`config.mk`:
```
export PLATFORM = ihp-sg13g2
export DESIGN_NAME = oled_fb_scanner
export DESIGN_NICKNAME = d
export VERILOG_FILES = /design/src/rtl/oled_pkg.sv /design/src/rtl/oled_fb_scanner.sv
export SDC_FILE = /design/constraint.sdc
export NUM_CORES = 1
export LEC_CHECK = 0
export BUFFER_PORTS_ARGS = -buffer_cell sg13g2_buf_2
export CAP_MARGIN = 20
export CORE_AREA = 20 20 118 131
export DETAILED_ROUTE_END_ITERATION = 10
export DIE_AREA = 0 0 138 151
export GPL_ROUTABILITY_DRIVEN = 0
export SLEW_MARGIN = 20
export SYNTH_ARGS = -nofsm -noshare
export SYNTH_HDL_FRONTEND = slang
export SYNTH_SLANG_ARGS = --single-unit
```
`constraint.sdc`:
```
create_clock -name clk -period 1.8 [get_ports clk]
set_clock_uncertainty 0.05 [all_clocks]
set_input_delay 0.09 -clock clk [delete_from_list [all_inputs] [get_ports clk]]
set_output_delay 0.09 -clock clk [all_outputs]
set_load 0.01 [all_outputs]
```
`src/rtl/oled_pkg.sv`:
```
`default_nettype none
// ============================================================================
// Module      : oled_pkg
// Description : Shared definitions for the OLED framebuffer scanner: scanner
//               state encoding, SSD1306/SH1106 addressing command bytes and
//               default display geometry.
// Revision    : 1.0 - initial release
// ============================================================================
package oled_pkg;

    // Default geometry of a 128x64 panel: 8 pages of 8 pixel rows each.
    localparam int OLED_PAGES = 8;
    localparam int OLED_COLS  = 128;

    // Addressing command bases; the low nibble carries the page / column.
    localparam logic [7:0] OLED_CMD_PAGE   = 8'hB0;
    localparam logic [7:0] OLED_CMD_COL_LO = 8'h00;
    localparam logic [7:0] OLED_CMD_COL_HI = 8'h10;

    // Scanner states, explicit 3-bit encoding.
    typedef enum logic [2:0] {
        ST_IDLE   = 3'd0,
        ST_CMD_PG = 3'd1,
        ST_CMD_LO = 3'd2,
        ST_CMD_HI = 3'd3,
        ST_RD     = 3'd4,
        ST_LATCH  = 3'd5,
        ST_DATA   = 3'd6,
        ST_FIN    = 3'd7
    } oled_state_e;

    // Page-address command for a given page number.
    function automatic logic [7:0] oled_page_cmd(input logic [7:0] page);
        return OLED_CMD_PAGE | page;
    endfunction

endpackage : oled_pkg
`default_nettype wire

```
`src/rtl/oled_fb_scanner.sv`:
```
`default_nettype none
// ============================================================================
// Module      : oled_fb_scanner
// Description : Walks the OLED framebuffer RAM page by page and streams it to
//               the SPI byte transmitter. Each page is preceded by a page
//               address command and the two column address commands; then
//               COLS display-data bytes follow. One frame per start pulse.
// Ports       : clk, rst      - clock, asynchronous active-high reset
//               start          - one-cycle pulse, frame request (ignored if busy)
//               busy / done    - frame in progress / one-cycle end-of-frame
//               rd_addr/rd_data- RAM read port, one-cycle synchronous read
//               tx_data/tx_dc  - byte and command(0)/data(1) flag
//               tx_valid/ready - valid/ready handshake to the serializer
// Revision    : 1.0 - initial release
// ============================================================================
module oled_fb_scanner
    import oled_pkg::*;
#(
    parameter int PAGES      = OLED_PAGES,
    parameter int COLS       = OLED_COLS,
    parameter int ADDR_W     = 10,      // 2**ADDR_W must cover PAGES*COLS
    parameter int COL_OFFSET = 0        // first visible column (2 on SH1106)
) (
    input  logic              clk,
    input  logic              rst,
    input  logic              start,
    output logic              busy,
    output logic              done,
    output logic [ADDR_W-1:0] rd_addr,
    input  logic [7:0]        rd_data,
    output logic [7:0]        tx_data,
    output logic              tx_dc,
    output logic              tx_valid,
    input  logic              tx_ready
);

    localparam int         c_pg_w   = (PAGES > 1) ? $clog2(PAGES) : 1;
    localparam int         c_col_w  = (COLS > 1)  ? $clog2(COLS)  : 1;
    localparam logic [7:0] c_off    = 8'(COL_OFFSET);
    localparam logic [7:0] c_col_lo = OLED_CMD_COL_LO | {4'h0, c_off[3:0]};
    localparam logic [7:0] c_col_hi = OLED_CMD_COL_HI | {4'h0, c_off[7:4]};

    oled_state_e          r_state;
    logic [c_pg_w-1:0]    r_page;
    logic [c_col_w-1:0]   r_col;

    logic                 w_xfer;
    logic                 w_last_col;
    logic                 w_last_pg;
    logic [ADDR_W-1:0]    w_page_base;

    assign w_xfer      = tx_valid && tx_ready;
    assign w_last_col  = (r_col  == c_col_w'(COLS - 1));
    assign w_last_pg   = (r_page == c_pg_w'(PAGES - 1));
    assign w_page_base = ADDR_W'(r_page) * ADDR_W'(COLS);

    always_ff @(posedge clk or posedge rst) begin
        if (rst) begin
            r_state  <= ST_IDLE;
            r_page   <= '0;
            r_col    <= '0;
            busy     <= 1'b0;
            done     <= 1'b0;
            rd_addr  <= '0;
            tx_data  <= 8'h00;
            tx_dc    <= 1'b0;
            tx_valid <= 1'b0;
        end else begin
            done <= 1'b0;
            case (r_state)
                ST_IDLE: begin
                    if (start) begin
                        r_page   <= '0;
                        r_col    <= '0;
                        busy     <= 1'b1;
                        tx_data  <= oled_page_cmd(8'd0);
                        tx_dc    <= 1'b0;
                        tx_valid <= 1'b1;
                        r_state  <= ST_CMD_PG;
                    end
                end

                ST_CMD_PG: begin
                    if (w_xfer) begin
                        tx_data <= c_col_lo;
                        r_state <= ST_CMD_LO;
                    end
                end

                ST_CMD_LO: begin
                    if (w_xfer) begin
                        tx_data <= c_col_hi;
                        r_state <= ST_CMD_HI;
                    end
                end

                ST_CMD_HI: begin
                    if (w_xfer) begin
                        // Address goes out on the same edge that enters RD so
                        // the RAM sees a stable address for the whole RD cycle.
                        tx_valid <= 1'b0;
                        r_col    <= '0;
                        rd_addr  <= w_page_base;
                        r_state  <= ST_RD;
                    end
                end

                ST_RD: begin
                    // RAM registers rd_addr at the end of this cycle.
                    r_state <= ST_LATCH;
                end

                ST_LATCH: begin
                    // Read data is only valid now, one cycle after the address.
                    tx_data  <= rd_data;
                    tx_dc    <= 1'b1;
                    tx_valid <= 1'b1;
                    r_state  <= ST_DATA;
                end

                ST_DATA: begin
                    if (w_xfer) begin
                        tx_valid <= 1'b0;
                        if (!w_last_col) begin
                            // Columns of a page are contiguous in RAM.
                            r_col   <= r_col + c_col_w'(1);
                            rd_addr <= rd_addr + ADDR_W'(1);
                            r_state <= ST_RD;
                        end else if (!w_last_pg) begin
                            r_page   <= r_page + c_pg_w'(1);
                            r_col    <= '0;
                            tx_data  <= oled_page_cmd(8'(r_page) + 8'd1);
                            tx_dc    <= 1'b0;
                            tx_valid <= 1'b1;
                            r_state  <= ST_CMD_PG;
                        end else begin
                            done    <= 1'b1;
                            r_state <= ST_FIN;
                        end
                    end
                end

                ST_FIN: begin
                    busy    <= 1'b0;
                    r_state <= ST_IDLE;
                end

                default: begin
                    r_state <= ST_IDLE;
                end
            endcase
        end
    end

endmodule : oled_fb_scanner
`default_nettype wire

```
==> results of run 1 <==
-- cell usage in the layout (no fill, tap or decap), types with 2 or more instances in the layout --
cell type / n
o21ai_1: 40
dfrbpq_1: 35
buf_2: 34
nand2_1: 20
a21oi_1: 19
buf_1: 17
inv_1: 14
nor2_1: 13
nand3_1: 13
a21o_1: 13
and2_1: 9
buf_4: 9
nand2b_1: 7
mux2_1: 7
nor3_1: 6
nand4_1: 5
a22oi_1: 5
nor2b_1: 4
nor4_1: 3
and4_1: 2
or2_1: 2
or4_1: 2
-- where the power goes --
part,internal (mW),total (mW),switching (mW)
clock,0.191,0.372,0.181
sequential,1.35,1.47,0.116
combinational,0.341,0.783,0.442
-- flip-flops by register name (all words and copies together), names as in the netlist --
| signal | count |
|---|---|
| tx_dc | 1 |
| tx_data | 8 |
| r_page | 3 |
| rd_addr | 10 |
| r_col | 7 |
| busy | 1 |
| done | 1 |
| tx_valid | 1 |
| r_state | 3 |
-- cell usage after synthesis (all sizes together) --
cell type  number
a21o           13
a21oi          19
a22oi           5
and2            9
and3            1
and4            2
buf            12
dfrbpq         35
inv             9
mux2            7
nand2          20
nand2b          8
nand3          13
nand3b          1
nand4           5
nor2           14
nor2b           4
nor3            6
nor4            3
o21ai          40
or2             2
or4             2
xnor2           1
xor2            1
-- through the flow --
step           cells  cell area, um^2   util  setup WS (ns)  hold WS (ns)
3_3_place_gp     271             3910  0.379          0.336         0.238
2_1_floorplan    232             3590      -          0.641         0.184
5_1_grt          285             4070  0.395          0.189        0.0185
4_1_cts          285             4070  0.395          0.273        0.0251
3_5_place_dp     271             3910  0.379          0.291         0.243
6_report         285             4070  0.395          0.287        0.0349
-- per-layer routing --
layer / vias to the layer above / GRT usage
Metal1: 955 / -
Metal2: 808 / 0.132
Metal3: 29 / 0.0697
Metal4: 2 / 0
Metal5: - / 0
-- kinds of logic (layout without fill, tap and decap cells) --
logic type / Yosys count / after routing
xor+xnor: 2 / 2
simple gates: 90 / 90
flops: 35 / 35
mux: 7 / 7
compound gates: 77 / 77
buf+inv: 21 / 74
-- cell type report --
cell class,count,area [um^2]
Clock buffer,9,131
Clock inverter,5,27.2
Fill cell,678,6240
Inverter,9,49.0
Multi-Input combinational cell,176,1720
Sequential cell,35,1710
Timing Repair Buffer,51,432
-- critical path, stage by stage (launching register included) --
cell,delay (ns)
dfrbpq_1,0.24
buf_1,0.15
nor2_1,0.09
nand2_1,0.07
a21oi_1,0.07
o21ai_1,0.46
mux2_1,0.27
-- worst paths after layout --
check | cells after the start | startpoint | end | slack [ns]
min reg2reg | 2 | rd_addr[9] | rd_addr[9] | 0.25
max | 6 | r_state[0] | tx_data[2] | 0.29
max reg2reg | 6 | r_state[0] | tx_data[2] | 0.29
min | 3 | rd_data[3] | tx_data[3] | 0.03
min in group asynchronous | 2 | rst | tx_valid | 0.20
max in group asynchronous | 4 | rst | rd_addr[6] | 1.08
==> results.ini, run 1 <==
[routing]
drt-initial-drc-count = 115
drcViolationCount = 0
routed_wl_um = 7020
ant_nets = 0
wl_metal2_um = 4070
routed-via-count = 1794
route.metal3.wl_um = 2820
avgViaCountPerCell = 6.29
first_pass_iters = 4
wire_per_inst_um = 24.6
metal4_length_um = 110
dr.max_layer_used = Metal5

[floorplan]
rows = 28
core_area_um2 = 10300
ios = 34
fp.dieW_um = 138
num_tap_cells = 0
start_util = 0.348
die_height_um = 151
die-area_um2 = 20800

[critical_path]
endpoint_kind = flip-flop
critPathKind = flip-flop to flip-flop
crit_required_ns = 1.86
crit_fanout = 8
startpoint_type = flip-flop
worstPathArrival_ns = 1.57

[sta]
finalHoldViolCount = 0
clock.fmax_mhz = 661
finalSetupViolCount = 0
fin_crit_sh = 0.841
max_slew.worst_pin.slew_ns = 0.562
period_needed_ns = 1.51
finalSetupTns_ns = 0
rsz0062_at_grt = false
drv_fanout = 0
maxSlewHeadroom = 0.776
maxSlewViolCount = 0

[global_route]
grt_antenna_before_repair = 0
overflow = 0
grt_pass1_vias = 1762
grt_use_total = 0.0480
grt_max_degree = 9
grt_pass1_wl_um = 11000

[synthesis]
yosysTopAreaCellShare = 0.477
synth_xor_area_frac = 0.00808
synthCells = 232
ys_types = 28
yosys_warnings = 1
synth_area_um2 = 3590
yosys-top-cells-area = dfrbpq_1 48%, o21ai_1 10%, a21oi_1 4.8%
seq_area_frac_synth = 0.477
ys_ff_latch = 35
synthMuxAreaShare = 0.0354
synth.net_count = 244
yosysTopAreaCell = dfrbpq_1
synth_comb_area_leader = simple AND/OR/NAND/NOR gates
synth_compound_area_frac = 0.210
postSynthAreaPerCell_um2 = 15.5
synth_simple_gate_area_frac = 0.225

[flow_run]
cap_viol_max_count = 0

[outcome]
status = complete, no violations

[clocking]
numCtsBuffers = 9
postCtsSetupBuffers = 0
cts_tree = done
cts_root_buf = buf_4
path_clk_slew_ns = 0.04
hold_buffers = 0
numClockSinks = 35
cts_buffer_depth = 2
clock_latency_ns = 0.23
postCtsResizedCells = 0
htreeDepth = 3

[pwr]
ir_worst_vdd_v = 0.00383
p_leak_nw = 401
power.density_nw_per_um2 = 644
power_mw = 2.62

[placement]
portBuffers = 33
dp_hpwl_um = 5430

[layout]
area_growth_pct = 13.3
nets = 294
drive_above_1_share = 0.158
n_antenna_cell = 0

[worst_hold_path]
hold_class = primary input to flip-flop

Power figures use the tool's default switching activity.
==> run 2: changes to the inputs <==
clock period = 1.5 ns   (was 1.8 ns; I/O delays follow)
==> run 2 against run 1 <==
  * Combinational power rose by 23%
  * Die area stayed put
  * Setup slack got worse by 0.14 ns
  * Highest routed layer is now Metal4
==> results.ini, run 2 (synthesized netlist as in run 1, its figures left out) <==
[pwr]
ir_worst_vdd_v = 0.00523
switching_share = 0.279
combPwrFrac = 0.304
p_int_mw = 2.28
power_mw = 3.16
p_sw_mw = 0.882
p_seq_frac = 0.554
p_leak_nw = 405
power.density_nw_per_um2 = 763
clock_power_share = 0.142

[layout]
area_growth_pct = 15.4
largest_register = rd_addr
stdcell_count = 290
final_cell_mix = 40 x o21ai_1, 36 x buf_2, 35 x dfrbpq_1
final_area_um2 = 4140
nets = 299
fin_util = 0.402
top_regs = rd_addr x10, tx_data x8, r_col x7
largest_register_ffs = 10
fillers = 650
drive_above_1_share = 0.169
n_antenna_cell = 0
layout_commonest_cell = o21ai_1

[critical_path]
worstPathArrival_ns = 1.41
crit_required_ns = 1.55
endpoint_kind = flip-flop
critPathKind = flip-flop to flip-flop
startpoint_type = flip-flop
crit_fanout = 8

[floorplan]
ios = 34
core_area_um2 = 10300
rows = 28
die-area_um2 = 20800
num_tap_cells = 0
fp.dieW_um = 138
start_util = 0.348
die_height_um = 151

[sta]
fin_crit_sh = 0.905
finalSetupViolCount = 0
rsz0062_at_grt = false
max_slew.worst_pin.slew_ns = 0.329
finalSetupTns_ns = 0
timing.hold.ws_ns = 0.0302
clock.fmax_mhz = 736
maxSlewHeadroom = 0.869
period_needed_ns = 1.36
fin_ws_ns = 0.142
finalHoldViolCount = 0
drv_fanout = 0
maxSlewViolCount = 0

[placement]
place_area_um2 = 3970
place_inst = 275
portBuffers = 33
dp_hpwl_um = 5510
pre_cts_ws_ns = 0.135

[routing]
drt-initial-drc-count = 110
drcViolationCount = 0
ant_nets = 0
wire_per_inst_um = 24.2
route.metal3.wl_um = 2890
dr.max_layer_used = Metal4
metal4_length_um = 299
avgViaCountPerCell = 6.33
routed-via-count = 1837
routed_wl_um = 7010
first_pass_iters = 4
wl_metal2_um = 3830

[global_route]
grt_pass1_wl_um = 11300
overflow = 0
grt_use_total = 0.0489
grt_pass1_vias = 1791
grt_max_degree = 9
grt_antenna_before_repair = 0

[clocking]
postCtsResizedCells = 0
htreeDepth = 3
cts_tree = done
numCtsBuffers = 9
cts_root_buf = buf_4
path_clk_slew_ns = 0.04
clock_latency_ns = 0.22
cts_buffer_depth = 2
numClockSinks = 35
postCtsSetupBuffers = 0

[outcome]
status = complete, no violations

[worst_hold_path]
hold_class = primary input to flip-flop

[flow_run]
cap_viol_max_count = 0

## run 2: cell types whose count changed in the layout (fill, tap and decap cells not counted), sizes merged
cell,change
buf,+4
dlygate4sd3,+1
## run 2: per-layer routing
layer   GRT usage  up-vias
Metal1          -      966
Metal2      0.137      817
Metal3     0.0689       54
Metal4          0        0
Metal5          0        -
## run 2: area by class of cell
cell class	instances	area, um^2	area share
repair buffers	56	504	0.122
multi-input cells	176	1720	0.415
inverters	9	49.0	0.0118
flip-flops and latches	35	1710	0.414
clock inverters	5	27.2	0.00657
clock buffers	9	131	0.0315
## run 2: power by group through the flow
| stage | clock network [mW] | logic, mW | registers [mW] |
|---|---|---|---|
| 2_1_floorplan | 0 | 0.604 | 1.78 |
| 3_3_place_gp | 0 | 0.958 | 1.77 |
| 3_5_place_dp | 0 | 0.969 | 1.77 |
| 4_1_cts | 0.470 | 0.972 | 1.76 |
| 5_1_grt | 0.510 | 1.08 | 1.78 |
| 6_report | 0.448 | 0.961 | 1.75 |
## run 2: worst max-delay path, stage by stage (launching register included)
cell and delay [ns]:
dfrbpq_1 0.22, buf_2 0.14, buf_1 0.18, inv_1 0.14, a21oi_1 0.28, or4_1 0.16
nand3_1 0.06
## run 2: final timing paths
| check | start | endpoint | slack, ns | cells past startpoint |
|---|---|---|---|---|
| min in group asynchronous | rst | tx_data[4] | 0.14 | 2 |
| hold / removal | rd_data[3] | tx_data[3] | 0.03 | 3 |
| setup reg to reg | r_state[0] | r_col[3] | 0.14 | 6 |
| setup / recovery | r_state[0] | r_col[3] | 0.14 | 6 |
| hold reg to reg | rd_addr[7] | rd_addr[7] | 0.25 | 2 |
| max in group asynchronous | rst | r_col[1] | 0.91 | 4 |
## run 2: repair_timing
item / 4_1_cts / 5_1_grt
hold endpoints to repair: 0 / 1
hold buffers: 0 / 1
endpoints found under the setup margin: 0 / 0
==> run 3: changes to the inputs <==
ABC_AREA = 1   (was not set)
CORE_AREA = 20 20 115 127   (was 20 20 118 131)
DIE_AREA = 0 0 135 147   (was 0 0 138 151)
==> run 3 against run 2 <==
  * Sequential power is 31% lower
  * First-iteration DRC count is 45% lower
  * Register-to-register slack about the same
  * Largest cell class is now registers
  * Combinational power down 96%
  * Clock power barely moved
  * Synthesized cell count rose by 1.7%
  * Critical path depth grew 3
  * Final area decreased by 3.7%
==> results.ini, run 3 <==
[outcome]
status = complete, no violations

[floorplan]
die_height_um = 147
ios = 34
num_tap_cells = 0
start_util = 0.347
core_area_um2 = 9650
fp.dieW_um = 135
die-area_um2 = 19800
rows = 27

[synthesis]
synth.net_count = 248
yosysTopAreaCell = dfrbpq_1
yosys_warnings = 1
synthCells = 236
seq_area_frac_synth = 0.512
yosysMostFrequentCell = nand2_1
ys_types = 22
postSynthAreaPerCell_um2 = 14.2
synth_top_flop_cell = dfrbpq_1
synth_common_cells = 42 x nand2_1, 35 x dfrbpq_1, 34 x inv_1, 34 x o21ai_1, 23 x nor2_1
synth_area_um2 = 3350
yosys-top-cells-area = dfrbpq_1 51%, o21ai_1 9.2%, nand2_1 9.1%
ys_ff_latch = 35
yosysTopAreaCellShare = 0.512

[critical_path]
cp_top_family = simple AND/OR/NAND/NOR gates
crit_fanout = 8
critPathKind = flip-flop to flip-flop
endpoint_kind = flip-flop
cpPeakStageDelay_ns = 0.24
worstPathCellList = buf_1, inv_1, nand3_1, nand2_1, a21oi_1, and3_1, buf_2, nand2_1, o21ai_1
crit_slowest_cell = and3_1
cp.depth = 9
r2r_slack_ns = 0.13
r2r-start = r_state[2]
crit_end = r_col[1]
rr_endpoint = r_col[1]
rr_worst_depth = 9
startpoint = r_state[2]
crit_required_ns = 1.56
cp_common_cell = nand2_1
startpoint_type = flip-flop
worstPathArrival_ns = 1.42
cp_num_buf_inv = 3

[placement]
place_area_um2 = 3750
place_inst = 283
dp_hpwl_um = 4870
portBuffers = 33

[routing]
routed-via-count = 1600
drcViolationCount = 0
ant_nets = 0
wire_per_inst_um = 20.3
routed_wl_um = 6140
first_pass_iters = 4
drt-initial-drc-count = 60
avgViaCountPerCell = 5.30

[global_route]
grt_antenna_before_repair = 0
grt_pass1_vias = 1592
overflow = 0
grt_pass1_wl_um = 9660
grt_use_total = 0.0454
grt_max_degree = 9

[layout]
final_area_um2 = 3990
nets = 311
drive_above_1_share = 0.185
layout_commonest_cell = nand2_1
largest_register = rd_addr
largest_register_ffs = 10
fillers = 621
area_growth_pct = 19.1
stdcell_count = 302
final_cell_mix = 42 x nand2_1, 39 x inv_1, 35 x dfrbpq_1, 35 x buf_2, 34 x o21ai_1
top_regs = rd_addr x10, tx_data x8, r_col x7
n_antenna_cell = 0

[sta]
drv_fanout = 0
fin_crit_sh = 0.913
period_needed_ns = 1.37
finalSetupTns_ns = 0
clock.fmax_mhz = 730
timing.hold.ws_ns = 0.0169
maxSlewViolCount = 0
finalSetupViolCount = 0
finalHoldViolCount = 0
max_slew.worst_pin.slew_ns = 0.273
rsz0062_at_grt = false
maxSlewHeadroom = 0.891

[clocking]
htreeDepth = 3
cts_tree = done
numCtsBuffers = 9
cts_root_buf = buf_4
cts_buffer_depth = 2
clock_latency_ns = 0.23
path_clk_slew_ns = 0.04
numClockSinks = 35

[pwr]
clock_power_share = 0.265
p_sw_mw = 0.238
p_seq_frac = 0.714
switching_share = 0.140
power.density_nw_per_um2 = 424
p_leak_nw = 368
combPwrFrac = 0.022
p_int_mw = 1.45
ir_worst_vdd_v = 0.00318

[flow_run]
cap_viol_max_count = 0

[worst_hold_path]
hold_class = primary input to flip-flop

==> run 3: changes by cell type in the layout (fill, tap and decap cells not counted), sizes merged, moves of 6 or more <==
cell    previous run  this run
a21o              13         0
nor2              14        27
nand2             20        47
o21ai             40        34
mux2               7         1
inv               14        40
nand2b             8         1
and2               9         0
==> run 3: worst min-delay path by stage <==
stage                from    endpoint  slack (ns)  cells after the start
2_1_floorplan  rd_data[3]  tx_data[3]        0.14                      2
3_3_place_gp   rd_data[6]  tx_data[6]        0.20                      3
3_5_place_dp   rd_data[6]  tx_data[6]        0.21                      3
4_1_cts        rd_data[1]  tx_data[1]      0.0003                      3
5_1_grt        rd_data[1]  tx_data[1]        0.01                      3
6_report       rd_data[1]  tx_data[1]        0.02                      3
==> run 3: worst register-to-register path, stage delays in order (launching register included) <==
cell and delay (ns):
dfrbpq_1 0.23, buf_1 0.12, inv_1 0.05, nand3_1 0.06
nand2_1 0.10, a21oi_1 0.14, and3_1 0.24, buf_2 0.16
nand2_1 0.06, o21ai_1 0.04
==> run 3: cell families (layout without fill, tap and decap cells) <==
kind of cell,count (synthesis),count (layout),synth area share
simple gates,100,100,0.244
compound gates,56,56,0.153
buf+inv,42,108,0.0780
flops,35,35,0.512
xor+xnor,2,2,0.00866
mux,1,1,0.00541
==> run 3: layout make-up <==
cell class / count / area (um^2) / area share
Sequential cell: 35 / 1710 / 0.430
Multi-Input combinational cell: 159 / 1380 / 0.346
Timing Repair Buffer: 59 / 544 / 0.136
Inverter: 35 / 192 / 0.0482
Clock buffer: 9 / 131 / 0.0327
Clock inverter: 5 / 27.2 / 0.00682
==> run 3: metal layers <==
metal	routed length, um	up-vias	track usage	part of all wire
Metal4	87	0	0	0.014
Metal1	-	918	-	-
Metal5	0	-	0	0
Metal3	2790	21	0.0765	0.45
Metal2	3270	661	0.108	0.53
==> run 3: repair_timing <==
action	in CTS	in global routing
hold buffers	3	1
endpoints found under the setup margin	0	8
gates resized for setup	0	1
hold endpoints to repair	3	1
setup buffers	0	1
==> run 3: power by group through the flow <==
stage               Clock (mW)  Sequential (mW)  Combinational (mW)
CTS                      0.466             1.21              0.0362
detailed placement           0             1.22              0.0314
finish                   0.448             1.21              0.0367
global route             0.505             1.21              0.0407
global placement             0             1.22              0.0311
floorplan                    0             1.22              0.0106
==> run 3: through the flow <==
| step | setup slack (ns) | power (mW) | util |
|---|---|---|---|
| after floorplan | 0.281 | 1.23 | - |
| after global placement | 0.138 | 1.25 | 0.389 |
| after detailed placement | 0.0780 | 1.25 | 0.389 |
| after CTS | 0.0801 | 1.71 | 0.410 |
| after global routing | 0.00837 | 1.75 | 0.414 |
| final | 0.131 | 1.69 | 0.414 |
